===== config.mk =====
export PLATFORM = asap7
export DESIGN_NAME = alarm_sequencer_flat
export DESIGN_NICKNAME = d
export VERILOG_FILES = /design/src/rtl/alarm_sequencer_if.sv /design/src/rtl/alarm_sequencer.sv /design/src/flat_wrapper.sv
export SDC_FILE = /design/constraint.sdc
export NUM_CORES = 1
export LEC_CHECK = 0
export BUFFER_PORTS_ARGS = -buffer_cell BUFx2_ASAP7_75t_R
export CAP_MARGIN = 5
export CORE_ASPECT_RATIO = 0.75
export CORE_MARGIN = 1.5
export CORE_UTILIZATION = 30
export CORNER = BC
export DETAILED_ROUTE_END_ITERATION = 10
export GPL_ROUTABILITY_DRIVEN = 0
export PLACE_DENSITY = 0.57
export SYNTH_ARGS = -nofsm -noshare
export SYNTH_HDL_FRONTEND = slang
export SYNTH_SLANG_ARGS = --single-unit

===== constraint.sdc =====
# times in ps, capacitances in fF
create_clock -name fpgaGlobalClock -period 252 [get_ports fpgaGlobalClock]
set_input_delay 12.6 -clock fpgaGlobalClock [delete_from_list [all_inputs] [get_ports fpgaGlobalClock]]
set_output_delay 12.6 -clock fpgaGlobalClock [all_outputs]
set_load 1 [all_outputs]

===== src/rtl/alarm_sequencer_if.sv =====
// ============================================================================
// alarm_sequencer_if : switch, time and alarm signals of the alarm sequencer
// Revision: 1.0
// ============================================================================
`default_nettype none

interface alarm_sequencer_if;
  logic       sec_tick;
  logic [5:0] cur_hours;
  logic [5:0] cur_mins;
  logic [5:0] cur_secs;
  logic       cur_am_pm;
  logic [5:0] D_hours;
  logic [5:0] D_Mins;
  logic [5:0] D_secs;
  logic       AM_PM;
  logic       LoadTime;
  logic       LoadAlarm;
  logic       AlarmEnable;
  logic       snooze;
  logic       stop;
  logic       time_load_strobe;
  logic       load_error;
  logic [5:0] alarm_hours;
  logic [5:0] alarm_mins;
  logic       alarm_am_pm;
  logic       ringing;
  logic       buzzer;
  logic [1:0] state;

  modport master (
    output sec_tick, cur_hours, cur_mins, cur_secs, cur_am_pm,
    output D_hours, D_Mins, D_secs, AM_PM,
    output LoadTime, LoadAlarm, AlarmEnable, snooze, stop,
    input  time_load_strobe, load_error, alarm_hours, alarm_mins, alarm_am_pm,
    input  ringing, buzzer, state
  );

  modport slave (
    input  sec_tick, cur_hours, cur_mins, cur_secs, cur_am_pm,
    input  D_hours, D_Mins, D_secs, AM_PM,
    input  LoadTime, LoadAlarm, AlarmEnable, snooze, stop,
    output time_load_strobe, load_error, alarm_hours, alarm_mins, alarm_am_pm,
    output ringing, buzzer, state
  );
endinterface

`default_nettype wire


===== src/rtl/alarm_sequencer.sv =====
// ============================================================================
// alarm_sequencer : load arbitration, alarm register and ring/snooze control
// Revision: 1.0
// ============================================================================
`default_nettype none

module alarm_sequencer #(
  parameter int RING_SECS   = 60,
  parameter int SNOOZE_SECS = 300
) (
  input  wire logic         fpgaGlobalClock,
  input  wire logic         n_Reset,
  alarm_sequencer_if.slave  bus
);

  localparam logic [1:0] ST_IDLE     = 2'b00;
  localparam logic [1:0] ST_RINGING  = 2'b01;
  localparam logic [1:0] ST_SNOOZING = 2'b10;

  localparam int IDX_LT = 0;
  localparam int IDX_LA = 1;
  localparam int IDX_EN = 2;
  localparam int IDX_SN = 3;
  localparam int IDX_SP = 4;

  localparam logic [8:0] RING_LOAD   = 9'(RING_SECS);
  localparam logic [8:0] SNOOZE_LOAD = 9'(SNOOZE_SECS);

  logic [4:0] raw_in;
  logic [4:0] meta_q, meta_d;
  logic [4:0] sync_q, sync_d;
  logic [4:0] dly_q,  dly_d;
  logic [4:0] rise;

  logic [1:0] state_q, state_d;
  logic [8:0] cnt_q, cnt_d;
  logic       time_load_strobe_q, time_load_strobe_d;
  logic       load_error_q, load_error_d;
  logic [5:0] alarm_hours_q, alarm_hours_d;
  logic [5:0] alarm_mins_q, alarm_mins_d;
  logic       alarm_am_pm_q, alarm_am_pm_d;
  logic       ringing_q, ringing_d;
  logic       buzzer_q, buzzer_d;

  logic hours_ok, mins_ok, secs_ok;
  logic time_valid, alarm_valid;
  logic time_req, alarm_req, alarm_cap;
  logic en_sync, match;

  assign raw_in = {bus.stop, bus.snooze, bus.AlarmEnable, bus.LoadAlarm, bus.LoadTime};

  // two metastability flops, third flop only remembers the previous level
  always_comb begin
    meta_d = raw_in;
    sync_d = meta_q;
    dly_d  = sync_q;
  end

  assign rise    = sync_q & ~dly_q;
  assign en_sync = sync_q[IDX_EN];

  assign hours_ok    = (bus.D_hours >= 6'd1) && (bus.D_hours <= 6'd12);
  assign mins_ok     = (bus.D_Mins <= 6'd59);
  assign secs_ok     = (bus.D_secs <= 6'd59);
  assign time_valid  = hours_ok && mins_ok && secs_ok;
  assign alarm_valid = hours_ok && mins_ok;

  // a LoadAlarm edge coinciding with a LoadTime edge is dropped outright
  assign time_req  = rise[IDX_LT];
  assign alarm_req = rise[IDX_LA] && !rise[IDX_LT];
  assign alarm_cap = alarm_req && alarm_valid;

  assign match = bus.sec_tick && en_sync &&
                 (bus.cur_hours == alarm_hours_q) &&
                 (bus.cur_mins  == alarm_mins_q)  &&
                 (bus.cur_am_pm == alarm_am_pm_q) &&
                 (bus.cur_secs  == 6'd0);

  always_ff @(posedge fpgaGlobalClock or negedge n_Reset) begin
    if (!n_Reset) begin
      meta_q             <= '0;
      sync_q             <= '0;
      dly_q              <= '0;
      state_q            <= ST_IDLE;
      cnt_q              <= '0;
      time_load_strobe_q <= 1'b0;
      load_error_q       <= 1'b0;
      alarm_hours_q      <= 6'd12;
      alarm_mins_q       <= 6'd0;
      alarm_am_pm_q      <= 1'b0;
      ringing_q          <= 1'b0;
      buzzer_q           <= 1'b0;
    end else begin
      meta_q             <= meta_d;
      sync_q             <= sync_d;
      dly_q              <= dly_d;
      state_q            <= state_d;
      cnt_q              <= cnt_d;
      time_load_strobe_q <= time_load_strobe_d;
      load_error_q       <= load_error_d;
      alarm_hours_q      <= alarm_hours_d;
      alarm_mins_q       <= alarm_mins_d;
      alarm_am_pm_q      <= alarm_am_pm_d;
      ringing_q          <= ringing_d;
      buzzer_q           <= buzzer_d;
    end
  end

  always_comb begin
    state_d = state_q;
    cnt_d   = cnt_q;
    if (!en_sync || alarm_cap) begin
      state_d = ST_IDLE;
      cnt_d   = '0;
    end else begin
      case (state_q)
        ST_IDLE: begin
          if (match) begin
            state_d = ST_RINGING;
            cnt_d   = RING_LOAD;
          end
        end
        ST_RINGING: begin
          if (rise[IDX_SP]) begin
            state_d = ST_IDLE;
            cnt_d   = '0;
          end else if (rise[IDX_SN]) begin
            state_d = ST_SNOOZING;
            cnt_d   = SNOOZE_LOAD;
          end else if (bus.sec_tick) begin
            if (cnt_q <= 9'd1) begin
              state_d = ST_IDLE;
              cnt_d   = '0;
            end else begin
              cnt_d = cnt_q - 9'd1;
            end
          end
        end
        ST_SNOOZING: begin
          if (rise[IDX_SP]) begin
            state_d = ST_IDLE;
            cnt_d   = '0;
          end else if (bus.sec_tick) begin
            if (cnt_q <= 9'd1) begin
              state_d = ST_RINGING;
              cnt_d   = RING_LOAD;
            end else begin
              cnt_d = cnt_q - 9'd1;
            end
          end
        end
        default: begin
          state_d = ST_IDLE;
          cnt_d   = '0;
        end
      endcase
    end
  end

  always_comb begin
    time_load_strobe_d = time_req && time_valid;
    load_error_d       = (time_req && !time_valid) || (alarm_req && !alarm_valid);
    alarm_hours_d      = alarm_cap ? bus.D_hours : alarm_hours_q;
    alarm_mins_d       = alarm_cap ? bus.D_Mins  : alarm_mins_q;
    alarm_am_pm_d      = alarm_cap ? bus.AM_PM   : alarm_am_pm_q;
    ringing_d          = (state_d == ST_RINGING);
    // buzzer restarts high on every entry to RINGING, then toggles per second
    if (state_d != ST_RINGING) begin
      buzzer_d = 1'b0;
    end else if (state_q != ST_RINGING) begin
      buzzer_d = 1'b1;
    end else if (bus.sec_tick) begin
      buzzer_d = !buzzer_q;
    end else begin
      buzzer_d = buzzer_q;
    end
  end

  assign bus.time_load_strobe = time_load_strobe_q;
  assign bus.load_error       = load_error_q;
  assign bus.alarm_hours      = alarm_hours_q;
  assign bus.alarm_mins       = alarm_mins_q;
  assign bus.alarm_am_pm      = alarm_am_pm_q;
  assign bus.ringing          = ringing_q;
  assign bus.buzzer           = buzzer_q;
  assign bus.state            = state_q;

endmodule

`default_nettype wire


===== src/flat_wrapper.sv =====
// flat-port wrapper written by rule: the top's interface ports become plain ports
module alarm_sequencer_flat 
#(
  parameter int RING_SECS   = 60,
  parameter int SNOOZE_SECS = 300
)
  (fpgaGlobalClock, n_Reset, bus_sec_tick, bus_cur_hours, bus_cur_mins, bus_cur_secs, bus_cur_am_pm, bus_D_hours, bus_D_Mins, bus_D_secs, bus_AM_PM, bus_LoadTime, bus_LoadAlarm, bus_AlarmEnable, bus_snooze, bus_stop, bus_time_load_strobe, bus_load_error, bus_alarm_hours, bus_alarm_mins, bus_alarm_am_pm, bus_ringing, bus_buzzer, bus_state);
  alarm_sequencer_if bus_i ();
  input  wire logic fpgaGlobalClock;
  input  wire logic n_Reset;
  input wire logic [$bits(bus_i.sec_tick)-1:0] bus_sec_tick;
  input wire logic [$bits(bus_i.cur_hours)-1:0] bus_cur_hours;
  input wire logic [$bits(bus_i.cur_mins)-1:0] bus_cur_mins;
  input wire logic [$bits(bus_i.cur_secs)-1:0] bus_cur_secs;
  input wire logic [$bits(bus_i.cur_am_pm)-1:0] bus_cur_am_pm;
  input wire logic [$bits(bus_i.D_hours)-1:0] bus_D_hours;
  input wire logic [$bits(bus_i.D_Mins)-1:0] bus_D_Mins;
  input wire logic [$bits(bus_i.D_secs)-1:0] bus_D_secs;
  input wire logic [$bits(bus_i.AM_PM)-1:0] bus_AM_PM;
  input wire logic [$bits(bus_i.LoadTime)-1:0] bus_LoadTime;
  input wire logic [$bits(bus_i.LoadAlarm)-1:0] bus_LoadAlarm;
  input wire logic [$bits(bus_i.AlarmEnable)-1:0] bus_AlarmEnable;
  input wire logic [$bits(bus_i.snooze)-1:0] bus_snooze;
  input wire logic [$bits(bus_i.stop)-1:0] bus_stop;
  output wire logic [$bits(bus_i.time_load_strobe)-1:0] bus_time_load_strobe;
  output wire logic [$bits(bus_i.load_error)-1:0] bus_load_error;
  output wire logic [$bits(bus_i.alarm_hours)-1:0] bus_alarm_hours;
  output wire logic [$bits(bus_i.alarm_mins)-1:0] bus_alarm_mins;
  output wire logic [$bits(bus_i.alarm_am_pm)-1:0] bus_alarm_am_pm;
  output wire logic [$bits(bus_i.ringing)-1:0] bus_ringing;
  output wire logic [$bits(bus_i.buzzer)-1:0] bus_buzzer;
  output wire logic [$bits(bus_i.state)-1:0] bus_state;
  assign bus_i.sec_tick = bus_sec_tick;
  assign bus_i.cur_hours = bus_cur_hours;
  assign bus_i.cur_mins = bus_cur_mins;
  assign bus_i.cur_secs = bus_cur_secs;
  assign bus_i.cur_am_pm = bus_cur_am_pm;
  assign bus_i.D_hours = bus_D_hours;
  assign bus_i.D_Mins = bus_D_Mins;
  assign bus_i.D_secs = bus_D_secs;
  assign bus_i.AM_PM = bus_AM_PM;
  assign bus_i.LoadTime = bus_LoadTime;
  assign bus_i.LoadAlarm = bus_LoadAlarm;
  assign bus_i.AlarmEnable = bus_AlarmEnable;
  assign bus_i.snooze = bus_snooze;
  assign bus_i.stop = bus_stop;
  assign bus_time_load_strobe = bus_i.time_load_strobe;
  assign bus_load_error = bus_i.load_error;
  assign bus_alarm_hours = bus_i.alarm_hours;
  assign bus_alarm_mins = bus_i.alarm_mins;
  assign bus_alarm_am_pm = bus_i.alarm_am_pm;
  assign bus_ringing = bus_i.ringing;
  assign bus_buzzer = bus_i.buzzer;
  assign bus_state = bus_i.state;
  alarm_sequencer #(.RING_SECS(RING_SECS), .SNOOZE_SECS(SNOOZE_SECS)) u_core (.fpgaGlobalClock(fpgaGlobalClock), .n_Reset(n_Reset), .bus(bus_i));
endmodule

==> metrics.md, run 1 <==
| Metric | Value |
|---|---|
| Status | finished clean |
| Synthesized area | 33.1 um2 |
| Row count | 33 |
| CTS tree | done |
| Sequential fraction of the synthesis area | roughly 47% |
| Reg2reg setup slack | 26 ps |
| Static Leak | 22.5 nW |
| Worst-Margin Slew | 142 ps |
| Setup crit start kind | register |
| Switching Share | between 30% and 40% |
| Synth top area cells | DFFASRHQNx1 (47%), INVx1 (5.8%), XNOR2x2 (5.3%) |
| Crit path max-delay family | simple AND/OR/NAND/NOR gates |
| CP Cell Sequence | XNOR2x2, OR4x1, OR4x1, OA21x2, NOR2x2, OA211x2 |
| CTS buffer count | 5 |
| Achievable Freq | between 4000 and 5000 MHz |
| Die W | around 15 um |
| Initial Util | 30.7% |
| Die area | 183 um2 |
| Hold Path Class | in -> reg |
| M3 Wirelength | 300 um |
| Via density | approximately 5.7 |
| M4 WL | 58 um |
| Remaining Overflow, GRT | 0 |
| Max-slew headroom | 55.7% |
| Crit Path Category | reg -> reg |
| Vias in the first global route | around 2400 |
| First-pass GRT wire length | ~1200 um |
| Ys flop type | DFFASRHQNx1 |
| CTS Buffer Depth | 2 |
| Total number of vias | between 2000 and 2500 |
| Synth Instances | 227 |
| Synth Register Bits | 41 |
| Max Cap Viol | 0 |
| Root Driver | BUFx4 |
| Max FO, Critical Path | 8 |
| CP arrival | 254 ps |
| Area Growth Syn to Fin | 34.1% |
| RSZ-0062 raised after global routing | false |
| Sequential Power Share | between 40% and 50% |
| Synth cell types | 34 |
| Wire length per cell | 1.63 um |
| Clk slew on worst S/H paths | 18 ps |
| Yosys synthesis warning count | 1 |
| Final wirelength | 708 um |
| Ant diodes | 0 |
| CORE AREA | 108 um2 |
| Ports | 65 |
| Final nets | 415 |
| Internal power | around 0.38 mW |
| CP max stage delay | 51 ps |
| IO Port Bufs | 62 |
| Remaining antenna violation count | 0 |
| Largest net degree at the start of global routing | between 40 and 50 |
| Area leader, netlist | DFFASRHQNx1 |
| Total track usage | 4.80% |
| Hold Violations, Final | 0 |
| WL M2 | 302 um |
| Crit path capture type | register |
| Slew Limit Fails | 0 |
| Critical Path RT | ~280 ps |
| Worst r2r path cells | 6 |
| Final setup viols | 0 |
| Tot Pwr | 0.550 mW |
| Async set-reset flop share out of synthesis | 100% |
| Final period util | approximately 90% |
| DRT Pass-1 Iters | 2 |
| Worst-Skew Late Latency | 42 ps |
| Hold Path Stages | 4 |
| Top cell type's share of synthesized area | a little under half |
| Placed Cells | 390 |
| Setup TNS Final | 0 ps |
| Finished Layout Cells | 435 |
| Critical Path Stages | 6 |
| Iteration-0 DRC Markers | 96 |
| Crit-path slowest cell | DFFASRHQNx1 |
| Clock Skew | 2.79 ps |
| Pwr dens | 12400 nW/um2 |
| Post-layout min period | between 200 and 250 ps |
| DRC viols | 0 |
| Clk sinks | 41 |
| CP most frequent cell | OR4x1 |
| Mean post-synth cell area | 0.146 um2 |
| Worst path bufs/invs | 0 |
| Comb power frac | between 20% and 30% |
| Half-perimeter wire length after detailed placement | 546 um |
| Maximum vdd drop | 2940 uV |
| Clk network pwr share | 26.6% |
| NetSw | 0.167 mW |
| Die Span Y | 12.1 um |
| Htree depth | 2 |
| Layout cell share with drive strength beyond 1 | 46.1% |
-- logic make-up (layout without fill, tap and decap cells) --
kind of cell / after synthesis / count (layout) / share of synthesized area, %
simple gates: 64 / 64 / 18.1
compound gates: 54 / 54 / 19.2
buf+inv: 51 / 153 / 7.62
flops: 41 / 41 / 47.0
xor+xnor: 16 / 16 / 7.93
other cells: 1 / 41 / 0.132
-- cells in the final DEF (no fill, tap or decap), types with 4 or more instances in the layout --
master | netlist | routed
AO21x1 | 16 | 16
OA211x2 | 12 | 12
NOR2x1 | 17 | 17
NAND2x1 | 5 | 5
OR2x2 | 4 | 4
INVx1 | 44 | 44
OR3x1 | 4 | 4
OR4x1 | 7 | 7
AND3x1 | 6 | 6
XNOR2x1 | 4 | 4
DFFASRHQNx1 | 41 | 41
BUFx2 | 4 | 101
TIEHIx1 | 1 | 41
OA21x2 | 11 | 11
AND2x2 | 10 | 10
XNOR2x2 | 11 | 11
AND4x1 | 6 | 6
BUFx4 | 0 | 5
-- flip-flops by register name, indices dropped and copies added (netlist names), 4 cells and up --
signal,count
u_core.dly_d,5
u_core.dly_q,4
u_core.bus.alarm_mins,6
u_core.meta_q,5
u_core.cnt_q,9
u_core.bus.alarm_hours,6
-- final timing paths --
| kind | start | to |
|---|---|---|
| worst max-delay path | u_core.bus.alarm_mins[1] | u_core.cnt_q[5] |
| worst min-delay path | bus_sec_tick | u_core.bus.ringing |
| worst max register to register | u_core.bus.alarm_mins[1] | u_core.cnt_q[5] |
| worst min register to register | u_core.meta_q[4] | u_core.dly_d[4] |
| max in group asynchronous | n_Reset | u_core.bus.alarm_hours[2] |
| min in group asynchronous | n_Reset | u_core.meta_q[3] |
-- routing by layer --
| metal | share of wire [%] | global-route usage (%) |
|---|---|---|
| M3 | 42 | 8.39 |
| M5 | 6.8 | 1.94 |
| M6 | 0 | 0 |
| M4 | 8.2 | 1.68 |
| M2 | 43 | 11.7 |
| M7 | 0 | 0 |
-- synthesized netlist by cell type (2+ instances only) --
cell	count
NOR2x1	17
OA211x2	12
NAND2x1	5
OR3x1	4
DFFASRHQNx1	41
OR4x1	7
OR4x2	2
INVx1	44
OR2x2	4
AND3x1	6
AND4x1	6
XNOR2x2	11
AOI21x1	3
AND2x2	10
XNOR2x1	4
BUFx2	4
AO21x2	2
OA31x2	3
AO21x1	16
AO31x2	2
OA21x2	11
-- per-stage QoR --
stage / utilization (%) / area, um2 / worst slack, ps / hold WS (ps)
3_3_place_gp: 37.9 / 40.9 / 29.8 / 13.7
3_5_place_dp: 37.9 / 40.9 / 29.5 / 13.7
4_1_cts: 41.2 / 44.4 / 26.3 / 0.0482
2_1_floorplan: - / 34.8 / 41.4 / -13.2
5_1_grt: 41.2 / 44.4 / 20.3 / 0.361
6_report: 41.2 / 44.4 / 26.0 / 0.536
-- worst reg2reg max path, stage by stage (launching register included) --
cell,delay [ps]
DFFASRHQNx1,51
XNOR2x2,29
OR4x1,27
OR4x1,31
OA21x2,29
NOR2x2,21
OA211x2,24
-- power by group through the flow --
stage / combinational, mW / sequential (mW) / clock [mW]
detailed placement: 0.150 / 0.246 / 0
global placement: 0.149 / 0.246 / 0
finish: 0.162 / 0.241 / 0.146
global route: 0.172 / 0.243 / 0.156
CTS: 0.163 / 0.241 / 0.149
floorplan: 0.0973 / 0.243 / 0
-- repair_timing --
action                                 4_1_cts  5_1_grt
setup buffers                                0        0
hold buffers                                38        0
resized for setup                            0        0
endpoints found under the hold margin       30        0
-- layout make-up --
cell class	instances	area [um2]
flip-flops and latches	41	15.5
tie cells	41	1.79
clock buffers	7	0.758
inverters	45	2.00
repair buffers	101	7.38
multi-input cells	134	15.0
well taps	66	1.92
fillers	543	63.4
(Power assumes the default switching activity.)
==> inputs of run 2 (changes only) <==
--- a/config.mk
+++ b/config.mk
@@ -7,7 +7,7 @@
 export LEC_CHECK = 0
 export BUFFER_PORTS_ARGS = -buffer_cell BUFx2_ASAP7_75t_R
 export CAP_MARGIN = 5
-export CORE_ASPECT_RATIO = 0.75
+export CORE_ASPECT_RATIO = 0.8
 export CORE_MARGIN = 1.5
 export CORE_UTILIZATION = 30
 export CORNER = BC
==> run 2 against run 1 <==
  * Fmax is 1.0% higher
  * Register-to-register slack better by 2 ps
  * Critical path depth stayed put
  * Via count is 2.7% lower
  * Combinational power hardly changed
  * Critical path type unchanged
==> metrics.md, run 2 (synthesis gave the netlist of run 1 again) <==
| Metric | Value |
|---|---|
| Crit path capture type | register |
| Max-slew headroom | 57.1% |
| Layout cell share with drive strength beyond 1 | a little under half |
| Clk sinks | 41 |
| Remaining antenna violation count | 0 |
| Root Driver | BUFx4 |
| Pwr dens | 13200 nW/um2 |
| Top sig layer | M5 |
| Final nets | 415 |
| First-pass GRT wire length | 1140 um |
| Commonest non-fill, non-tap cells in the layout | BUFx2 (100), INVx1 (44), DFFASRHQNx1 (41), TIEHIx1 (41), NOR2x1 (17) |
| Die area | 183 um2 |
| CP most frequent cell | OR4x1 |
| Slew Limit Fails | 0 |
| Crit Path Category | reg -> reg |
| Ports | 65 |
| Final period util | 88.8% |
| Initial Util | 30.8% |
| Worst-Skew Late Latency | between 40 and 50 ps |
| Multi-input gate area | 15.0 um2 |
| Critical Path RT | 281 ps |
| Finished Layout Cells | 438 |
| Achievable Freq | ~4500 MHz |
| Hold Violations, Final | 0 |
| Final wirelength | 703 um |
| DRC viols | 0 |
| Static Leak | 22.8 nW |
| CORE AREA | 108 um2 |
| Setup Buffers After CTS | 0 |
| Die W | between 10 and 15 um |
| Iteration-0 DRC Markers | 67 |
| Total track usage | 4.85% |
| CTS Buffer Depth | 2 |
| Reg area | around 16 um2 |
| Hold Path Class | in -> reg |
| Largest net degree at the start of global routing | 42 |
| RSZ-0062 raised after global routing | false |
| Placed Cells | 392 |
| CTS buffer count | 5 |
| Row count | 34 |
| CP arrival | between 200 and 300 ps |
| Worst-Margin Slew | 137 ps |
| Clock Skew | just under 3 ps |
| Top reg by flops | u_core.cnt_q |
| Vias in the first global route | 2521 |
| Setup TNS Final | 0 ps |
| Ant diodes | 0 |
| WL M2 | around 290 um |
| Final setup viols | 0 |
| Commonest non-fill, non-tap cell in the layout | BUFx2 |
| Die Span Y | 12.4 um |
| Setup crit start kind | register |
| Maximum vdd drop | 3200 uV |
| Half-perimeter wire length after detailed placement | 558 um |
| Post-layout util | 41.6% |
| Clk slew on worst S/H paths | 18 ps |
| Remaining Overflow, GRT | 0 |
| Worst path bufs/invs | 0 |
| Via density | 5.53 |
| M4 WL | 64 um |
| M3 Wirelength | 309 um |
| Area Growth Syn to Fin | 35.3% |
| Status | finished clean |
| Max FO, Critical Path | 8 |
| Crit path max-delay family | simple AND/OR/NAND/NOR gates |
| # fillers | 559 |
| CP max stage delay | roughly 51 ps |
| Wire length per cell | 1.61 um |
| Max FFs per register | 9 |
| Htree depth | 2 |
| CTS tree | done |
| Total number of vias | roughly 2400 |
| DRT Pass-1 Iters | 3 |
| Crit-path slowest cell | DFFASRHQNx1 |
| IO Port Bufs | 62 |
| CP Cell Sequence | XNOR2x2, OR4x1, OR4x1, OA21x2, NOR2x2, OA211x2 |
| Post-layout min period | roughly 220 ps |
| Max Cap Viol | 0 |
==> run 2: report_power, final <==
part	internal (mW)	switching [mW]	leakage [nW]
sequential	0.213	0.0285	4.58
combinational	0.0996	0.0619	17.3
clock	0.110	0.0800	0.913
total	0.422	0.170	22.8
==> run 2: per-stage QoR <==
| stage | hold WS [ps] | setup WS (ps) | power [mW] | instance area (um2) |
|---|---|---|---|---|
| 5_1_grt | 1.54 | 24.4 | 0.615 | 44.8 |
| 2_1_floorplan | -13.2 | 41.4 | 0.341 | 34.8 |
| 3_3_place_gp | 13.7 | 32.2 | 0.395 | 40.9 |
| 6_report | 1.12 | 28.3 | 0.592 | 44.8 |
| 3_5_place_dp | 13.7 | 30.3 | 0.396 | 40.9 |
| 4_1_cts | 0.693 | 27.9 | 0.597 | 44.8 |
==> run 2: tightest hold or removal path, delay by kind of cell <==
kind,cells,cell delay (ps)
AOI/OAI and AO/OA,1,8
buffers and inverters,1,13
and+or+nand+nor,2,22
==> run 2: final cells by class <==
| type | instances | share of cell area [%] |
|---|---|---|
| Multi-Input combinational cell | 134 | 33.5 |
| Tap cell | 68 | 4.43 |
| Inverter | 45 | 4.46 |
| Sequential cell | 41 | 34.7 |
| Timing Repair Buffer | 101 | 16.5 |
| Tie cell | 41 | 4.01 |
| Clock buffer | 8 | 2.44 |
==> run 2: final timing paths <==
check	from	endpoint	slack, ps	depth (start not counted)
max reg2reg	u_core.bus.alarm_mins[2]	u_core.cnt_q[2]	28	6
min reg2reg	u_core.meta_q[3]	u_core.dly_d[3]	31	1
min in group asynchronous	n_Reset	u_core.meta_q[3]	4	2
max	u_core.bus.alarm_mins[2]	u_core.cnt_q[2]	28	6
min	bus_sec_tick	u_core.bus.ringing	1	4
max in group asynchronous	n_Reset	u_core.bus.alarm_hours[2]	188	2
==> run 2: routing by layer <==
metal	global-route usage, %	vias to the layer above
M1	-	987
M2	10.7	1284
M3	9.54	112
M4	1.95	39
M5	1.58	0
M6	0	0
M7	0	-
==> run 2: what timing repair did <==
item	4_1_cts	5_1_grt
gates resized for setup	0	0
endpoints found under the setup margin	0	0
endpoints found under the hold margin	44	0
hold buffers	38	0
==> inputs of run 3 (changes only) <==
--- a/config.mk
+++ b/config.mk
@@ -9,11 +9,12 @@
 export CAP_MARGIN = 5
 export CORE_ASPECT_RATIO = 0.8
 export CORE_MARGIN = 1.5
-export CORE_UTILIZATION = 30
+export CORE_UTILIZATION = 54
 export CORNER = BC
 export DETAILED_ROUTE_END_ITERATION = 10
 export GPL_ROUTABILITY_DRIVEN = 0
-export PLACE_DENSITY = 0.57
+export PLACE_DENSITY = 0.87
+export SETUP_SLACK_MARGIN = 50.0
 export SYNTH_ARGS = -nofsm -noshare
 export SYNTH_HDL_FRONTEND = slang
 export SYNTH_SLANG_ARGS = --single-unit
==> run 3 against run 2 <==
  * Hold slack better by 1.0 ps
  * Clock power down 34%
  * Fmax up 4.0%
  * Register-to-register slack better by 9 ps
  * Cell area rose by 0.26%
  * Total power fell by 6.6%
  * Critical path type unchanged
==> metrics.md, run 3 (synthesis gave the netlist of run 1 again) <==
| Metric | Value |
|---|---|
| Commonest non-fill, non-tap cells in the layout | BUFx2 (107), INVx1 (44), DFFASRHQNx1 (41), TIEHIx1 (41), NOR2x1 (17) |
| Total number of vias | 2692 |
| Switching Share | 34.0% |
| Ports | 65 |
| Worst-Margin Slew | 134 ps |
| Wire length per cell | 1.70 um |
| Top reg by flops | u_core.cnt_q |
| Layout cell share with drive strength beyond 1 | slightly below 50% |
| Vias in the first global route | 2521 |
| Maximum vdd drop | 3420 uV |
| Via density | 6.22 |
| CP Cell Sequence | XNOR2x2, OR4x1, OR4x1, OA21x2, NOR2x2, OA211x2 |
| Htree depth | 2 |
| Post-layout util | 76.5% |
| Post-layout min period | approximately 220 ps |
| NetSw | 0.188 mW |
| Die Span Y | 10.0 um |
| Max FFs per register | 9 |
| Max FO, Critical Path | 8 |
| Setup crit start kind | register |
| Pwr dens | 12300 nW/um2 |
| IO Port Bufs | 62 |
| Hold Path Class | in -> reg |
| Initial Util | 56.4% |
| Slew Limit Fails | 0 |
| Static Leak | approximately 23 nW |
| Dpl cell area | 40.4 um2 |
| CP startpoint | u_core.bus.alarm_mins[2] |
| Die W | approximately 12 um |
| CORE AREA | 58.7 um2 |
| CTS tree | done |
| Internal power | 0.365 mW |
| Crit-path slowest cell | DFFASRHQNx1 |
| Clock Skew | about 4.4 ps |
| DRC viols | 0 |
| Root Driver | BUFx2 |
| M4 WL | approximately 83 um |
| Ant diodes | 0 |
| Achievable Freq | 4650 MHz |
| Largest net degree at the start of global routing | between 40 and 50 |
| Finished Layout Cells | 433 |
| Clk sinks | between 40 and 50 |
| Setup WS pre-CTS | 35.5 ps |
| Max-slew headroom | 58.1% |
| Iteration-0 DRC Markers | 53 |
| Status | finished clean |
| Clk network pwr share | 22.8% |
| Crit path capture type | register |
| R2r endpoint | u_core.cnt_q[2] |
| Final wirelength | 737 um |
| Final period util | 85.3% |
| RR Startpoint | u_core.bus.alarm_mins[2] |
| Worst r2r path cells | 6 |
| Final setup viols | 0 |
| Comb power frac | 34.7% |
| Fin area | 44.9 um2 |
| Final nets | 428 |
| CP arrival | around 240 ps |
| Clk slew on worst S/H paths | about 32 ps |
| Setup TNS Final | 0 ps |
| Die area | 118 um2 |
| CP max stage delay | 50 ps |
| Critical Path RT | approximately 280 ps |
| WL M2 | 254 um |
| Total track usage | 7.80% |
| Critical path destination | u_core.cnt_q[2] |
| CTS buffer count | 5 |
| First-pass GRT wire length | 1170 um |
| Remaining antenna violation count | 0 |
| Area Growth Syn to Fin | 35.6% |
| Placed Cells | 374 |
| Post-route setup slack | 37.0 ps |
| Remaining Overflow, GRT | 0 |
| CP most frequent cell | OR4x1 |
| Sequential Power Share | 42.5% |
| Hold Violations, Final | 0 |
| Half-perimeter wire length after detailed placement | ~500 um |
| RSZ-0062 raised after global routing | true |
| M3 Wirelength | ~350 um |
| DRT Pass-1 Iters | 2 |
| Worst-Skew Late Latency | 42 ps |
| Reg2reg setup slack | 37 ps |
| Max Cap Viol | 0 |
| Commonest non-fill, non-tap cell in the layout | BUFx2 |
| Row count | 25 |
| Crit Path Category | reg -> reg |
| CTS Buffer Depth | 2 |
[run 3: area by class of cell]
type,count,area (um2)
inverters,45,2.00
fillers,279,13.8
repair buffers,114,8.49
multi-input cells,134,15.0
flip-flops and latches,41,15.5
clock buffers,5,0.365
clock inverters,3,0.262
tie cells,41,1.79
well taps,50,1.46
[run 3: worst min-delay path by stage]
stage,startpoint,to,slack [ps],cells past startpoint
final,bus_LoadAlarm,u_core.meta_q[1],2,4
after detailed placement,bus_LoadTime,u_core.meta_q[0],14,1
after global placement,bus_AlarmEnable,u_core.meta_q[2],14,1
after global routing,bus_LoadAlarm,u_core.meta_q[1],-0.9,4
after CTS,bus_LoadTime,u_core.meta_q[0],0.8,4
after floorplan,n_Reset,u_core.bus.alarm_hours[2],-13,0
[run 3: timing repair]
action	CTS	global route
hold buffers	39	1
resized for setup	0	0
setup endpoints to repair	10	10
endpoints found under the hold margin	56	1
setup buffers	10	1
pin swaps	8	3
[run 3: stage by stage]
stage,power (mW),hold slack [ps]
after floorplan,0.340,-13.2
after global placement,0.392,13.7
after detailed placement,0.395,13.7
after CTS,0.548,0.811
after global routing,0.572,-0.885
final,0.553,2.12
[run 3: power by group through the flow]
stage	logic (mW)	registers, mW	clock network (mW)
after floorplan	0.0971	0.243	0
after global placement	0.147	0.245	0
after detailed placement	0.149	0.246	0
after CTS	0.187	0.235	0.126
after global routing	0.201	0.237	0.134
final	0.192	0.235	0.126
[run 3: worst max-delay path, delay by kind of cell (launching register included)]
kind            cells  cell delay [ps]
xor+xnor            1               27
compound gates      2               50
simple gates        3               73
flops               1               50
[run 3: per-layer routing]
layer | share of wire [%] | track usage (%) | up-vias
M6 | 0 | 0 | 0
M4 | 11 | 2.78 | 52
M7 | 0 | 0 | -
M3 | 47 | 15.2 | 201
M2 | 34 | 16.6 | 1425
M1 | - | - | 1014
M5 | 7.2 | 3.55 | 0
